<file path="config.mk">
export PLATFORM = asap7
export DESIGN_NAME = msg_scroll
export DESIGN_NICKNAME = d
export VERILOG_FILES = /design/src/rtl/msg_scroll.sv
export SDC_FILE = /design/constraint.sdc
export NUM_CORES = 1
export LEC_CHECK = 0
export CORE_MARGIN = 1
export CORE_UTILIZATION = 65
export CORNER = TC
export DETAILED_ROUTE_END_ITERATION = 10
export DONT_BUFFER_PORTS = 1
export PLACE_DENSITY = 0.84
export SYNTH_ARGS = -nofsm -noshare
export SYNTH_HDL_FRONTEND = slang
export SYNTH_SLANG_ARGS = --single-unit
</file>
<file path="constraint.sdc">
# times in ps, capacitances in fF
create_clock -name clk -period 950 [get_ports clk]
set_input_delay 95 -clock clk [delete_from_list [all_inputs] [get_ports clk]]
set_output_delay 95 -clock clk [all_outputs]
set_load 2 [all_outputs]
</file>
<file path="src/rtl/msg_scroll.sv">
// msg_scroll: scroll sequencer for the message ROM. Every DIV enabled clocks
// it reads DIGITS consecutive message addresses (wrapping within 1..MSG_LEN)
// and presents them as one frame, then advances the window start by one.
module msg_scroll #(
    parameter int unsigned DIGITS  = 4,
    parameter int unsigned DIV     = 25_000_000,
    parameter int unsigned MSG_LEN = 15
) (
    input  logic                  clk,
    input  logic                  rst,
    input  logic                  en,
    output logic [3:0]            rom_addr,
    input  logic [4:0]            rom_data,
    output logic [5*DIGITS-1:0]   chars,
    output logic                  frame_valid,
    output logic                  busy
);

    localparam int unsigned PW = (DIV > 1) ? $clog2(DIV) : 1;
    localparam int unsigned IW = (DIGITS > 1) ? $clog2(DIGITS) : 1;
    localparam logic [4:0] Space = 5'd27;

    typedef enum logic [0:0] {StIdle, StFetch} state_e;

    state_e                   state_q, state_d;
    logic [PW-1:0]            presc_q, presc_d;
    logic                     pending_q, pending_d;
    logic [3:0]               base_q, base_d;
    logic [IW-1:0]            idx_q, idx_d;
    logic [DIGITS-1:0][4:0]   shadow_q, shadow_d;
    logic [5*DIGITS-1:0]      chars_q, chars_d;
    logic                     fv_q, fv_d;

    logic                     tick;
    logic [4:0]               addr_sum;
    logic [4:0]               addr_wrap;

    assign tick = en && (presc_q == PW'(DIV - 1));

    // Window address; 5-bit sum so base+idx cannot overflow before the wrap.
    assign addr_sum  = {1'b0, base_q} + 5'(idx_q);
    assign addr_wrap = (addr_sum > 5'(MSG_LEN)) ? (addr_sum - 5'(MSG_LEN)) : addr_sum;

    // Prescaler: free-runs 0..DIV-1 while enabled, holds otherwise.
    always_comb begin
        presc_d = presc_q;
        if (en) begin
            presc_d = (presc_q == PW'(DIV - 1)) ? '0 : presc_q + 1'b1;
        end
    end

    // Fetch FSM next-state and outputs.
    always_comb begin
        state_d   = state_q;
        pending_d = pending_q;
        base_d    = base_q;
        idx_d     = idx_q;
        shadow_d  = shadow_q;
        chars_d   = chars_q;
        fv_d      = 1'b0;
        busy      = 1'b0;
        rom_addr  = 4'd0;
        unique case (state_q)
            StIdle: begin
                if (en && (tick || pending_q)) begin
                    state_d   = StFetch;
                    idx_d     = '0;
                    pending_d = 1'b0;
                end
            end
            StFetch: begin
                busy             = 1'b1;
                rom_addr         = addr_wrap[3:0];
                shadow_d[idx_q]  = rom_data;
                idx_d            = idx_q + 1'b1;
                if (idx_q == IW'(DIGITS - 1)) begin
                    // Publish including the sample captured on this edge.
                    chars_d = shadow_d;
                    fv_d    = 1'b1;
                    base_d  = (base_q == 4'(MSG_LEN)) ? 4'd1 : base_q + 4'd1;
                    state_d = StIdle;
                end
            end
            default: state_d = StIdle;
        endcase
    end

    // State registers with asynchronous reset.
    always_ff @(posedge clk or posedge rst) begin
        if (rst) begin
            state_q   <= StIdle;
            presc_q   <= '0;
            pending_q <= 1'b1;
            base_q    <= 4'd1;
            idx_q     <= '0;
            shadow_q  <= {DIGITS{Space}};
            chars_q   <= {DIGITS{Space}};
            fv_q      <= 1'b0;
        end else begin
            state_q   <= state_d;
            presc_q   <= presc_d;
            pending_q <= pending_d;
            base_q    <= base_d;
            idx_q     <= idx_d;
            shadow_q  <= shadow_d;
            chars_q   <= chars_d;
            fv_q      <= fv_d;
        end
    end

    assign chars       = chars_q;
    assign frame_valid = fv_q;

endmodule

</file>
# == Yosys cells after proc, flatten, opt, wreduce, memory -nomap -nowiden ==
# Index checks and enable logic that the tools add are counted.
# word_totals
ff_bits,74
output_inout_bits,26
# op_classes
add_sub_neg,5
n_lt_le_gt_ge,3
eq_ne,4
muxes,15
bitwise_logic,1
reduce_logical,6
# op_table
cell,count
$add A25 B1 Y25 const B,1
$eq A25 B25 Y1 const B,1
$mux W25,1
$bwmux W20,1
$mux W4,3
$demux W5 S2,1
$add A4 B2 Y5,1
$gt A5 B4 Y1 const B,1
$mux W1,5
$mux W5,1
$add A4 B1 Y4 const B,1
$eq A4 B4 Y1 const B,1
$pmux W2 S2,1
$reduce_and A2 Y1,2
$sub A4 B4 Y4 const B,1
$logic_and A1 B1 Y1,3
$lt A2 B3 Y1 const B,1
$add A2 B1 Y2 const B,1
$eq A2 B2 Y1 const B,1
$ge A2 B1 Y1 const B,1
$mux W2,1
$ne A2 B2 Y1 const B,1
$pmux W1 S2,1
$logic_or A1 B1 Y1,1
$not A1 Y1,1

# == Longest topological paths before layout ==
# Gate-level depths: netlist of run 1.
# logic_depth
ltp_word,6
mapped_depth,7
depth_no_buf,6

# == Least setup slack after synthesis of run 1 ==
# Ideal clock, no wire load.
# synth_timing
path_type,reg2out
start,reg idx_q[0]
end,out rom_addr[0]
arrival_ps,252.2
required_ps,855.0
setup_slack_ps,602.8
path_stages_with_launch,8
cell_sequence,DFFASRHQNx1 -> BUFx2 -> OR2x2 -> FAx1 -> INVx1 -> OR3x1 -> XOR2x2 -> AND2x2
# synth_between
elab_chain_cells,4
# synth_lines
element,line_no,rtl
start: declaration,29,"logic [IW-1:0] idx_q, idx_d;"
start signal: assignment,104,idx_q <= idx_d;
$add A4 B2 Y5 (*),41,"assign addr_sum = {1'b0, base_q} + 5'(idx_q);"
$sub A4 B4 Y4 / $gt A5 B4 Y1 (equally long branches),42,assign addr_wrap = (addr_sum > 5'(MSG_LEN)) ? (addr_sum - 5'(MSG_LEN)) : addr_sum;
$mux W4 (*),42,
$mux W4 (*),63,unique case (state_q)
end: declaration,12,"output logic [3:0] rom_addr,"
# Mark *: on every way between the ends. The rest lies on a longest branch, timed or not.

# == Worst setup path in the final report of run 1 ==
# Ends and elaborated chain as after synthesis.

==> tab_implementation.tex, run 1 <==
\begin{tabular}{lr}
\hline
Metric & Value \\
\hline
\multicolumn{2}{l}{\textbf{Clock tree}} \\
\quad TritonCTS clock tree & done \\
\quad Clock Sinks & 69 \\
\quad Worst skew pair latency & 65 ps \\
\quad Clk root buf & BUFx2\_ASAP7\_75t\_R \\
\quad Number of cells upsized or downsized after cts & 0 \\
\quad Buffer levels on the longest clock path & 2 \\
\quad Htree depth & 3 \\
\quad Clock buffers created by TritonCTS & 9 \\
\quad Number of hold buffers added after cts & 0 \\
\quad Clock-pin slew on the worst setup and hold paths & $\sim$39 ps \\
\quad Setup Buffers After CTS & 0 \\
\multicolumn{2}{l}{\textbf{Pwr}} \\
\quad Portion of total power attributed to combinational logic & 0.333 \\
\quad Switching portion of total power & 0.3734 \\
\quad Part of the total power dissipated in the clock network & 0.157 \\
\quad Power Internal & 194.6 µW \\
\quad Net Switching & $\sim$120 µW \\
\quad Power after layout & 310.6 µW \\
\quad Maximum ir drop on the vdd rail & 1.425 mV \\
\quad Sequential Power Share & 0.509 \\
\quad Power per Cell Area & between 5000 and 6000 nW/µm² \\
\quad Static Leak & 0.02949 µW \\
\multicolumn{2}{l}{\textbf{Critical path}} \\
\quad Nature of the critical path endpoint & output port \\
\quad Slack of the worst reg-to-reg path & roughly 600 ps \\
\quad Start point of the critical path & idx\_q[0] \\
\quad Max incr delay on CP & 92 ps \\
\quad Required time worst endpoint & 855 ps \\
\quad Family with the most delay on the worst path & simple AND/OR/NAND/NOR gates \\
\quad Highest-delay cell along the critical path & DFFASRHQNx1\_ASAP7\_75t\_R \\
\quad Kind of launch point of the worst setup path & register \\
\quad Critical-path maximum fanout & 8 \\
\quad Reg2reg path depth & 4 \\
\quad CP Cell Sequence & OR2x2, FAx1, INVx1, OR3x1, XOR2x2, AND2x2 \\
\quad Worst flop-to-flop path startpoint & presc\_q[3] \\
\quad Endpoint of the worst-slack reg-to-reg timing path & presc\_q[20] \\
\quad Count of buffer and inverter cells on the critical path & 1 \\
\quad CP Data Arrival Time & 346 ps \\
\quad Worst Path Class, Setup & reg -> out \\
\multicolumn{2}{l}{\textbf{Placed design}} \\
\quad Half-perimeter wire length after detailed placement & 484.4 µm \\
\quad Worst-case setup slack after placement & between 500 and 600 ps \\
\quad Number of port buffers & 0 \\
\quad Gpl congestion & 0.5687 \\
\multicolumn{2}{l}{\textbf{Logic synthesis}} \\
\quad Average cell area after synthesis & around 0.16 µm² \\
\quad Unique masters post-synth & 28 \\
\quad Mapped cell area & 46.83 µm² \\
\quad Share of synthesized area occupied by flip-flops and latches & 0.5585 \\
\quad \#FFs+latches synth & 69 \\
\quad Warning count from the yosys run & 1 \\
\quad Number of cells produced by synthesis & 289 \\
\multicolumn{2}{l}{\textbf{Floorplanning}} \\
\quad Core Rows & 31 \\
\quad Number of placed I/O pins & 34 \\
\quad Area of the placeable core & approximately 71 µm² \\
\quad Die Y & $\sim$10 µm \\
\quad Die W & about 10 µm \\
\quad Initial Util & 0.6642 \\
\quad Die Area & 110.0 µm² \\
\multicolumn{2}{l}{\textbf{Timing}} \\
\quad RSZ-0062 raised after global routing & false \\
\quad Setup\_tns & 0 ps \\
\quad Highest achievable clock rate & 2.270 GHz \\
\quad Post-Route Skew & 6.371 ps \\
\quad Max-slew headroom & 0.3806 \\
\quad Portion of the clock cycle consumed by the worst path in the final layout & 0.4637 \\
\quad Slew Viols, Final & 0 \\
\quad Number of endpoints failing setup at the final stage & 0 \\
\quad Shortest period the worst path allows & 440.5 ps \\
\quad Final Worst Setup Slack & 509.5 ps \\
\quad Final hold vios & 0 \\
\quad Transition time of the tightest slew-check pin & 198.2 ps \\
\multicolumn{2}{l}{\textbf{Layout}} \\
\quad Share of final-layout standard cells stronger than drive strength 1 & 0.2056 \\
\quad Count of inserted antenna diode cells & 0 \\
\quad Count of nets after finishing & 364 \\
\quad Area overhead of the layout relative to synthesis & 11.43\% \\
\multicolumn{2}{l}{\textbf{Global route}} \\
\quad All-layer global routing usage & 0.08103 \\
\quad Largest net degree at the start of global routing & 52 \\
\quad Global-route wire length before repair & 1157 µm \\
\quad Total global routing overflow & 0 \\
\quad Vias in the first global route & 2,498 \\
\multicolumn{2}{l}{\textbf{Min path}} \\
\quad Origin of the worst min-delay path & en \\
\quad Number of instances on the worst hold path & 1 \\
\quad Kind of path behind the tightest hold check & in -> reg \\
\quad Endpoint with the worst hold slack & pending\_q \\
\multicolumn{2}{l}{\textbf{Drt}} \\
\quad Pre-antenna DRT Iters & 4 \\
\quad Total wire length after detailed routing & 679 µm \\
\quad DRC violations left & 0 \\
\quad Ratio of routed vias to standard cells & 6.412 \\
\quad Number of nets with antenna violations after routing & 0 \\
\quad Violation count after the first detailed-route iteration & 83 \\
\quad Total number of vias & approximately 2,700 \\
\quad Post-DR wirelength/cell & 1.609 µm \\
\multicolumn{2}{l}{\textbf{Status}} \\
\quad Status & complete, no violations \\
\multicolumn{2}{l}{\textbf{Flow run}} \\
\quad Number of maximum-capacitance violations & 0 \\
\hline
\end{tabular}
registers in the layout, indices dropped and copies added, names as in the netlist:
register     cells
frame_valid      1
chars           20
pending_q        1
base_q           4
idx_q            2
shadow_q        15
presc_q         25
state_q          1
cell usage in the layout (no fill, tap or decap):
cell / synthesis / final
XNOR2x1_ASAP7_75t_R: 1 / 1
OR5x1_ASAP7_75t_R: 4 / 4
NOR2x1_ASAP7_75t_R: 16 / 16
XOR2x2_ASAP7_75t_R: 15 / 15
INVx6_ASAP7_75t_R: 0 / 3
OA21x2_ASAP7_75t_R: 17 / 17
INVx3_ASAP7_75t_R: 0 / 1
INVx1_ASAP7_75t_R: 31 / 29
TIEHIx1_ASAP7_75t_R: 1 / 69
XNOR2x2_ASAP7_75t_R: 4 / 4
AND4x1_ASAP7_75t_R: 1 / 1
AO32x1_ASAP7_75t_R: 1 / 1
NAND2x1_ASAP7_75t_R: 23 / 23
DFFASRHQNx1_ASAP7_75t_R: 69 / 69
OR4x1_ASAP7_75t_R: 10 / 10
AND2x2_ASAP7_75t_R: 10 / 10
OR3x1_ASAP7_75t_R: 14 / 14
BUFx3_ASAP7_75t_R: 2 / 1
AND3x1_ASAP7_75t_R: 11 / 11
AO21x1_ASAP7_75t_R: 15 / 15
OA211x2_ASAP7_75t_R: 3 / 3
FAx1_ASAP7_75t_R: 1 / 1
BUFx2_ASAP7_75t_R: 11 / 9
AND5x1_ASAP7_75t_R: 1 / 1
INVx2_ASAP7_75t_R: 0 / 2
OR2x2_ASAP7_75t_R: 6 / 6
OAI21x1_ASAP7_75t_R: 16 / 16
NOR3x1_ASAP7_75t_R: 1 / 1
INVx4_ASAP7_75t_R: 0 / 2
AO22x1_ASAP7_75t_R: 1 / 1
CKINVDCx5p33_ASAP7_75t_R: 0 / 1
AOI21x1_ASAP7_75t_R: 3 / 3
area by class of cell:
class	instances	area [µm²]
Sequential cell	69	26.16
Fill cell	350	18.33
Multi-Input combinational cell	174	18.15
Tie cell	69	3.018
Tap cell	62	1.808
Inverter	31	1.385
Clock inverter	7	0.9185
Clock buffer	9	0.6561
Timing Repair Buffer	1	0.08748
cell usage after synthesis:
master,instances,area share
BUFx3_ASAP7_75t_R,2,0.0037
INVx1_ASAP7_75t_R,31,0.029
NAND2x1_ASAP7_75t_R,23,0.043
TIEHIx1_ASAP7_75t_R,1,0.00093
AO32x1_ASAP7_75t_R,1,0.0025
AND5x1_ASAP7_75t_R,1,0.0025
OR2x2_ASAP7_75t_R,6,0.011
DFFASRHQNx1_ASAP7_75t_R,69,0.56
XNOR2x2_ASAP7_75t_R,4,0.014
FAx1_ASAP7_75t_R,1,0.0044
AND2x2_ASAP7_75t_R,10,0.019
AO22x1_ASAP7_75t_R,1,0.0028
AND3x1_ASAP7_75t_R,11,0.021
BUFx6f_ASAP7_75t_R,1,0.0031
NOR3x1_ASAP7_75t_R,1,0.0034
OAI21x1_ASAP7_75t_R,16,0.040
OA211x2_ASAP7_75t_R,3,0.0075
AO21x1_ASAP7_75t_R,15,0.028
BUFx2_ASAP7_75t_R,11,0.017
AND4x1_ASAP7_75t_R,1,0.0022
XOR2x2_ASAP7_75t_R,15,0.051
AOI21x1_ASAP7_75t_R,3,0.0075
NOR2x1_ASAP7_75t_R,16,0.030
OR5x1_ASAP7_75t_R,4,0.010
OR3x1_ASAP7_75t_R,14,0.026
XNOR2x1_ASAP7_75t_R,1,0.0037
OR4x1_ASAP7_75t_R,10,0.022
OA21x2_ASAP7_75t_R,17,0.037
how the worst max path moves through the flow:
| stage | slack [ps] | end | depth (start not counted) |
|---|---|---|---|
| floorplan | 541 | base_q[0] | 1 |
| global placement | 594 | rom_addr[0] | 6 |
| detailed placement | 588 | rom_addr[0] | 6 |
| CTS | 508 | rom_addr[0] | 6 |
| global route | 494 | rom_addr[0] | 6 |
| finish | 509 | rom_addr[0] | 6 |
kinds of logic after synthesis:
family / Yosys count / share of synthesized area
compound gates: 56 / 0.1252
xor+xnor: 20 / 0.06880
fa+ha+maj: 1 / 0.004359
buf+inv: 45 / 0.05293
flops: 69 / 0.5585
other cells: 1 / 0.0009340
simple gates: 97 / 0.1893
per-layer routing:
metal	wire, µm	track usage
M2	232	0.1840
M3	340	0.1608
M4	78	0.02314
M5	28	0.03212
M6	0	0
M7	0	0
metrics by stage:
step	cell area (µm²)	instances	util	hold WS (ps)
6_report	52.18	422	0.7401	14.55
2_1_floorplan	49.81	357	-	54.86
3_3_place_gp	50.61	406	0.7177	56.32
3_5_place_dp	50.61	406	0.7177	56.78
4_1_cts	52.18	422	0.7401	13.81
5_1_grt	52.18	422	0.7401	8.648
power groups by stage:
stage	Combinational, µW	Sequential (µW)	Clock (µW)
2_1_floorplan	100	155	0
6_report	104	158	48.9
3_3_place_gp	102	160	0
5_1_grt	109	160	53.0
4_1_cts	104	158	49.6
3_5_place_dp	103	161	0
worst register-to-register path, stage delays in order, from the launching register on:
cell                     delay, ps
DFFASRHQNx1_ASAP7_75t_R         76
OR2x2_ASAP7_75t_R               30
OR5x1_ASAP7_75t_R               80
OR4x1_ASAP7_75t_R               89
OA211x2_ASAP7_75t_R             69
Note: power is estimated with default switching activity, not from simulation.
==> inputs of run 2 (changes only) <==
- CORE_UTILIZATION: 65 -> 62
- PLACE_DENSITY: 0.84 -> 0.8
- clock period: 950 -> 430 ps (I/O delays scaled with it)
==> tab_implementation.tex, run 2 (synthesis results as in run 1) <==
\begin{tabular}{lr}
\hline
Metric & Value \\
\hline
\multicolumn{2}{l}{\textbf{Status}} \\
\quad Status & complete, no violations \\
\multicolumn{2}{l}{\textbf{Clock tree}} \\
\quad Clock buffers created by TritonCTS & 9 \\
\quad Clock-pin slew on the worst setup and hold paths & 36 ps \\
\quad Setup Buffers After CTS & 0 \\
\quad Number of hold buffers added after cts & 16 \\
\quad Number of cells upsized or downsized after cts & 0 \\
\quad Buffer levels on the longest clock path & 2 \\
\quad TritonCTS clock tree & done \\
\quad Worst skew pair latency & 63 ps \\
\quad Clock Sinks & 69 \\
\quad Clk root buf & BUFx2\_ASAP7\_75t\_R \\
\quad Htree depth & 3 \\
\multicolumn{2}{l}{\textbf{Critical path}} \\
\quad Critical-path maximum fanout & 6 \\
\quad CP Data Arrival Time & $\sim$340 ps \\
\quad Nature of the critical path endpoint & output port \\
\quad Required time worst endpoint & 387 ps \\
\quad Kind of launch point of the worst setup path & register \\
\quad Worst Path Class, Setup & reg -> out \\
\multicolumn{2}{l}{\textbf{Drt}} \\
\quad M4 WL & 82 µm \\
\quad Total wire length after detailed routing & 690 µm \\
\quad DRC violations left & 0 \\
\quad Post-DR wirelength/cell & $\sim$1.6 µm \\
\quad Total number of vias & 2,819 \\
\quad Length of routed wiring on M2 & about 260 µm \\
\quad Detailed-routed wire length on M3 & 328 µm \\
\quad Pre-antenna DRT Iters & 4 \\
\quad Violation count after the first detailed-route iteration & 63 \\
\quad Number of nets with antenna violations after routing & 0 \\
\quad Ratio of routed vias to standard cells & 6.392 \\
\multicolumn{2}{l}{\textbf{Timing}} \\
\quad Final hold vios & 0 \\
\quad RSZ-0062 raised after global routing & false \\
\quad Max-slew headroom & 0.3807 \\
\quad Highest achievable clock rate & 2.581 GHz \\
\quad Transition time of the tightest slew-check pin & 198.2 ps \\
\quad Shortest period the worst path allows & 387.5 ps \\
\quad Setup\_tns & 0 ps \\
\quad Portion of the clock cycle consumed by the worst path in the final layout & 0.9011 \\
\quad Number of endpoints failing setup at the final stage & 0 \\
\quad Slew Viols, Final & 0 \\
\quad Post-Route Skew & 6.329 ps \\
\multicolumn{2}{l}{\textbf{Placed design}} \\
\quad Half-perimeter wire length after detailed placement & roughly 490 µm \\
\quad Number of port buffers & 0 \\
\quad Gpl congestion & 0.5703 \\
\multicolumn{2}{l}{\textbf{Pwr}} \\
\quad Static Leak & 0.03097 µW \\
\quad Power per Cell Area & between 10,000 and 15,000 nW/µm² \\
\quad Maximum ir drop on the vdd rail & 3.915 mV \\
\quad Switching portion of total power & 0.3609 \\
\quad Power Internal & about 440 µW \\
\quad Net Switching & about 250 µW \\
\quad Sequential Power Share & 0.505 \\
\quad Part of the total power dissipated in the clock network & 0.152 \\
\quad Portion of total power attributed to combinational logic & 0.343 \\
\multicolumn{2}{l}{\textbf{Global route}} \\
\quad Total global routing overflow & 0 \\
\quad Global-route wire length before repair & 1173 µm \\
\quad Vias in the first global route & 2,577 \\
\quad Largest net degree at the start of global routing & 44 \\
\quad All-layer global routing usage & 0.08001 \\
\multicolumn{2}{l}{\textbf{Layout}} \\
\quad Register with the most flip-flops & presc\_q \\
\quad Area overhead of the layout relative to synthesis & 14.01\% \\
\quad Post-layout util & 0.7383 \\
\quad Most used cells in the layout excluding fill and tap cells & 69 x DFFASRHQNx1\_ASAP7\_75t\_R, 69 x TIEHIx1\_ASAP7\_75t\_R, 29 x INVx1\_ASAP7\_75t\_R, 28 x BUFx2\_ASAP7\_75t\_R, 23 x NAND2x1\_ASAP7\_75t\_R \\
\quad Flip-flop count of the largest register after layout & 25 \\
\quad Count of nets after finishing & 383 \\
\quad Share of final-layout standard cells stronger than drive strength 1 & 0.2454 \\
\quad Count of inserted antenna diode cells & 0 \\
\multicolumn{2}{l}{\textbf{Floorplanning}} \\
\quad Die Y & between 10 and 15 µm \\
\quad Die Area & about 110 µm² \\
\quad Core Rows & 31 \\
\quad Die W & around 11 µm \\
\quad Area of the placeable core & 72.32 µm² \\
\quad Number of placed I/O pins & 34 \\
\quad Initial Util & 0.6476 \\
\multicolumn{2}{l}{\textbf{Flow run}} \\
\quad Number of maximum-capacitance violations & 0 \\
\multicolumn{2}{l}{\textbf{Min path}} \\
\quad Kind of path behind the tightest hold check & in -> async \\
\hline
\end{tabular}
[run 2: cell types whose count changed in the layout (fill, tap and decap cells not counted)]
cell | previous run | this run
BUFx8_ASAP7_75t_R | 0 | 1
CKINVDCx5p33_ASAP7_75t_R | 1 | 0
BUFx6f_ASAP7_75t_R | 0 | 1
INVx4_ASAP7_75t_R | 2 | 4
BUFx2_ASAP7_75t_R | 9 | 28
INVx6_ASAP7_75t_R | 3 | 0
[run 2: power by group through the flow]
stage | clock [µW] | combinational (µW) | sequential [µW]
4_1_cts | 106 | 237 | 349
2_1_floorplan | 0 | 222 | 343
5_1_grt | 112 | 249 | 354
6_report | 105 | 237 | 349
3_5_place_dp | 0 | 228 | 355
3_3_place_gp | 0 | 225 | 354
[run 2: metrics by stage]
step | hold slack (ps) | total power (µW) | std cells | area, µm² | worst slack, ps
6_report | 9.657 | 690.6 | 441 | 53.39 | 42.53
5_1_grt | 7.982 | 714.5 | 441 | 53.39 | 27.01
4_1_cts | 0.01753 | 692.3 | 439 | 53.25 | 41.45
3_5_place_dp | 40.05 | 583.4 | 407 | 50.75 | 101.7
3_3_place_gp | 39.99 | 579.2 | 407 | 50.75 | 108.6
2_1_floorplan | 39.40 | 565.0 | 357 | 49.81 | 72.89
[run 2: final cells by class]
type	count	area, µm²
tie	69	3.018
tap	62	1.808
inverter	31	1.385
fill	346	18.92
clock inverter	5	0.4228
multi-input combinational	174	18.15
sequential	69	26.16
clock buffer	11	0.9040
timing repair buffer	20	1.545
[run 2: path summary, 6_finish.rpt]
kind | startpoint | cells after the start | slack [ps] | endpoint
worst min register to register | chars[19] | 1 | 55 | chars[19]
worst min-delay path | rst | 2 | 10 | chars[7]
max in group asynchronous | rst | 3 | 299 | shadow_q[9]
worst max register to register | presc_q[3] | 4 | 93 | presc_q[21]
min in group clk | rom_data[3] | 3 | 16 | shadow_q[3]
worst max-delay path | base_q[0] | 6 | 43 | rom_addr[0]
[run 2: metal layers]
layer / vias to the layer above / share of wire / global-route usage
M1: 1047 / - / -
M2: 1554 / 0.37 / 0.1910
M3: 191 / 0.48 / 0.1490
M4: 27 / 0.12 / 0.02596
M5: 0 / 0.032 / 0.03113
M6: 0 / 0 / 0
M7: - / 0 / 0
[run 2: worst max-delay path, stage by stage, from the launching register on]
cell and delay, ps:
DFFASRHQNx1_ASAP7_75t_R 88, OR2x2_ASAP7_75t_R 37, FAx1_ASAP7_75t_R 30, INVx1_ASAP7_75t_R 22
OR3x1_ASAP7_75t_R 42, XOR2x2_ASAP7_75t_R 38, AND2x2_ASAP7_75t_R 23
==> inputs of run 3 (changes only) <==
- PLACE_DENSITY: 0.8 -> default
- PLACE_DENSITY_LB_ADDON: default -> 0.08
==> tab_implementation.tex, run 3 (synthesis results as in run 1) <==
\begin{tabular}{lr}
\hline
Metric & Value \\
\hline
\multicolumn{2}{l}{\textbf{Timing}} \\
\quad Hold WS & roughly 4.2 ps \\
\quad Final Worst Setup Slack & 42.61 ps \\
\quad Number of endpoints failing setup at the final stage & 0 \\
\quad Transition time of the tightest slew-check pin & 198.7 ps \\
\quad Max-slew headroom & 0.3790 \\
\quad Highest achievable clock rate & 2.581 GHz \\
\quad Setup\_tns & 0 ps \\
\quad Portion of the clock cycle consumed by the worst path in the final layout & 0.9009 \\
\quad Post-Route Skew & 5.955 ps \\
\quad RSZ-0062 raised after global routing & false \\
\quad Final hold vios & 0 \\
\quad Shortest period the worst path allows & 387.4 ps \\
\quad Slew Viols, Final & 0 \\
\multicolumn{2}{l}{\textbf{Min path}} \\
\quad Endpoint with the worst hold slack & presc\_q[1] \\
\quad Number of instances on the worst hold path & 3 \\
\quad Kind of path behind the tightest hold check & in -> reg \\
\quad Origin of the worst min-delay path & en \\
\multicolumn{2}{l}{\textbf{Layout}} \\
\quad Post-Layout Inst Area & 53.61 µm² \\
\quad Register with the most flip-flops & presc\_q \\
\quad Area overhead of the layout relative to synthesis & 14.48\% \\
\quad Count of nets after finishing & 383 \\
\quad Count of inserted antenna diode cells & 0 \\
\quad Flip-flop count of the largest register after layout & 25 \\
\quad Share of final-layout standard cells stronger than drive strength 1 & 0.2454 \\
\quad Most used cells in the layout excluding fill and tap cells & 69 x DFFASRHQNx1\_ASAP7\_75t\_R, 69 x TIEHIx1\_ASAP7\_75t\_R, 29 x INVx1\_ASAP7\_75t\_R, 28 x BUFx2\_ASAP7\_75t\_R, 23 x NAND2x1\_ASAP7\_75t\_R \\
\multicolumn{2}{l}{\textbf{Global route}} \\
\quad Global-route wire length before repair & between 1000 and 1500 µm \\
\quad All-layer global routing usage & 0.08052 \\
\quad Largest net degree at the start of global routing & 49 \\
\quad Total global routing overflow & 0 \\
\quad Vias in the first global route & 2,545 \\
\multicolumn{2}{l}{\textbf{Clock tree}} \\
\quad Clk root buf & BUFx2\_ASAP7\_75t\_R \\
\quad Buffer levels on the longest clock path & 2 \\
\quad Clock Sinks & 69 \\
\quad Worst skew pair latency & 62 ps \\
\quad Htree depth & 3 \\
\quad TritonCTS clock tree & done \\
\quad Clock-pin slew on the worst setup and hold paths & 35 ps \\
\quad Setup Buffers After CTS & 0 \\
\quad Clock buffers created by TritonCTS & 9 \\
\multicolumn{2}{l}{\textbf{Critical path}} \\
\quad Endpoint of the worst-slack reg-to-reg timing path & presc\_q[20] \\
\quad Start point of the critical path & idx\_q[0] \\
\quad Worst flop-to-flop path startpoint & presc\_q[3] \\
\quad Worst Path Class, Setup & reg -> out \\
\quad Critical-path maximum fanout & 8 \\
\quad CP Data Arrival Time & about 340 ps \\
\quad Count of buffer and inverter cells on the critical path & 1 \\
\quad Slack of the worst reg-to-reg path & 90 ps \\
\quad Highest-delay cell along the critical path & DFFASRHQNx1\_ASAP7\_75t\_R \\
\quad CP Cell Sequence & OR2x2, FAx1, INVx1, OR3x1, XOR2x2, AND2x2 \\
\quad Family with the most delay on the worst path & simple AND/OR/NAND/NOR gates \\
\quad Required time worst endpoint & 387 ps \\
\quad Nature of the critical path endpoint & output port \\
\quad Reg2reg path depth & 4 \\
\quad Max incr delay on CP & 92 ps \\
\quad Kind of launch point of the worst setup path & register \\
\multicolumn{2}{l}{\textbf{Pwr}} \\
\quad Static Leak & 0.03133 µW \\
\quad Net Switching & 249.3 µW \\
\quad Portion of total power attributed to combinational logic & 0.332 \\
\quad Power after layout & 702.5 µW \\
\quad Maximum ir drop on the vdd rail & around 3.4 mV \\
\quad Part of the total power dissipated in the clock network & 0.170 \\
\quad Sequential Power Share & 0.498 \\
\quad Switching portion of total power & 0.3549 \\
\quad Power Internal & 453.2 µW \\
\quad Power per Cell Area & between 10,000 and 15,000 nW/µm² \\
\multicolumn{2}{l}{\textbf{Drt}} \\
\quad Number of nets with antenna violations after routing & 0 \\
\quad Pre-antenna DRT Iters & 4 \\
\quad Post-DR wirelength/cell & 1.576 µm \\
\quad DRC violations left & 0 \\
\quad Violation count after the first detailed-route iteration & 77 \\
\quad Total number of vias & 2,810 \\
\quad Ratio of routed vias to standard cells & around 6.4 \\
\quad Total wire length after detailed routing & 695 µm \\
\multicolumn{2}{l}{\textbf{Status}} \\
\quad Status & complete, no violations \\
\multicolumn{2}{l}{\textbf{Placed design}} \\
\quad Gpl congestion & 0.5653 \\
\quad Worst-case setup slack after placement & 102.3 ps \\
\quad Area after detailed placement & 50.67 µm² \\
\quad Half-perimeter wire length after detailed placement & 492.4 µm \\
\quad Number of port buffers & 0 \\
\multicolumn{2}{l}{\textbf{Floorplanning}} \\
\quad Die W & 10.69 µm \\
\quad Initial Util & 0.6476 \\
\quad Die Y & roughly 11 µm \\
\quad Die Area & 114.3 µm² \\
\quad Core Rows & 31 \\
\quad Number of placed I/O pins & 34 \\
\quad Area of the placeable core & around 72 µm² \\
\multicolumn{2}{l}{\textbf{Flow run}} \\
\quad Number of maximum-capacitance violations & 0 \\
\hline
\end{tabular}
==> run 3: area by class of cell <==
cell class | instances | area [µm²]
Fill cell | 365 | 18.71
Tie cell | 69 | 3.018
Timing Repair Buffer | 20 | 1.531
Inverter | 31 | 1.385
Tap cell | 62 | 1.808
Multi-Input combinational cell | 174 | 18.15
Clock buffer | 12 | 1.210
Sequential cell | 69 | 26.16
Clock inverter | 4 | 0.3499
==> run 3: metal layers <==
metal,GRT usage,routed length [µm],vias up
M5,0.02963,22,0
M3,0.1495,332,165
M7,0,0,-
M2,0.1954,269,1574
M4,0.02488,70,24
M6,0,0,0
M1,-,-,1047
==> run 3: worst max path at each step <==
stage / endpoint / cells past startpoint
4_1_cts: rom_addr[0] / 6
6_report: rom_addr[0] / 6
3_3_place_gp: presc_q[20] / 4
5_1_grt: rom_addr[0] / 6
3_5_place_dp: presc_q[21] / 4
2_1_floorplan: base_q[0] / 1
==> run 3: power by group through the flow <==
stage                     combinational, µW  clock [µW]  sequential (µW)
final                                   233         119              350
after global routing                    246         125              355
after CTS                               233         120              350
after detailed placement                227           0              357
after global placement                  225           0              355
after floorplan                         222           0              343
==> run 3: worst register-to-register path, stage delays in order (launching register included) <==
cell and delay, ps:
DFFASRHQNx1_ASAP7_75t_R 75, OR2x2_ASAP7_75t_R 29, OR5x1_ASAP7_75t_R 77, OR4x1_ASAP7_75t_R 87, OA211x2_ASAP7_75t_R 65
==> run 3: stage by stage <==
stage | instances | utilization
floorplan | 357 | -
global placement | 406 | 0.7006
detailed placement | 406 | 0.7006
CTS | 435 | 0.7353
global route | 441 | 0.7413
finish | 441 | 0.7413
==> run 3: timing repair <==
action,4_1_cts,5_1_grt
endpoints found under the hold margin,43,15
gates resized for setup,0,0
hold buffers,13,6
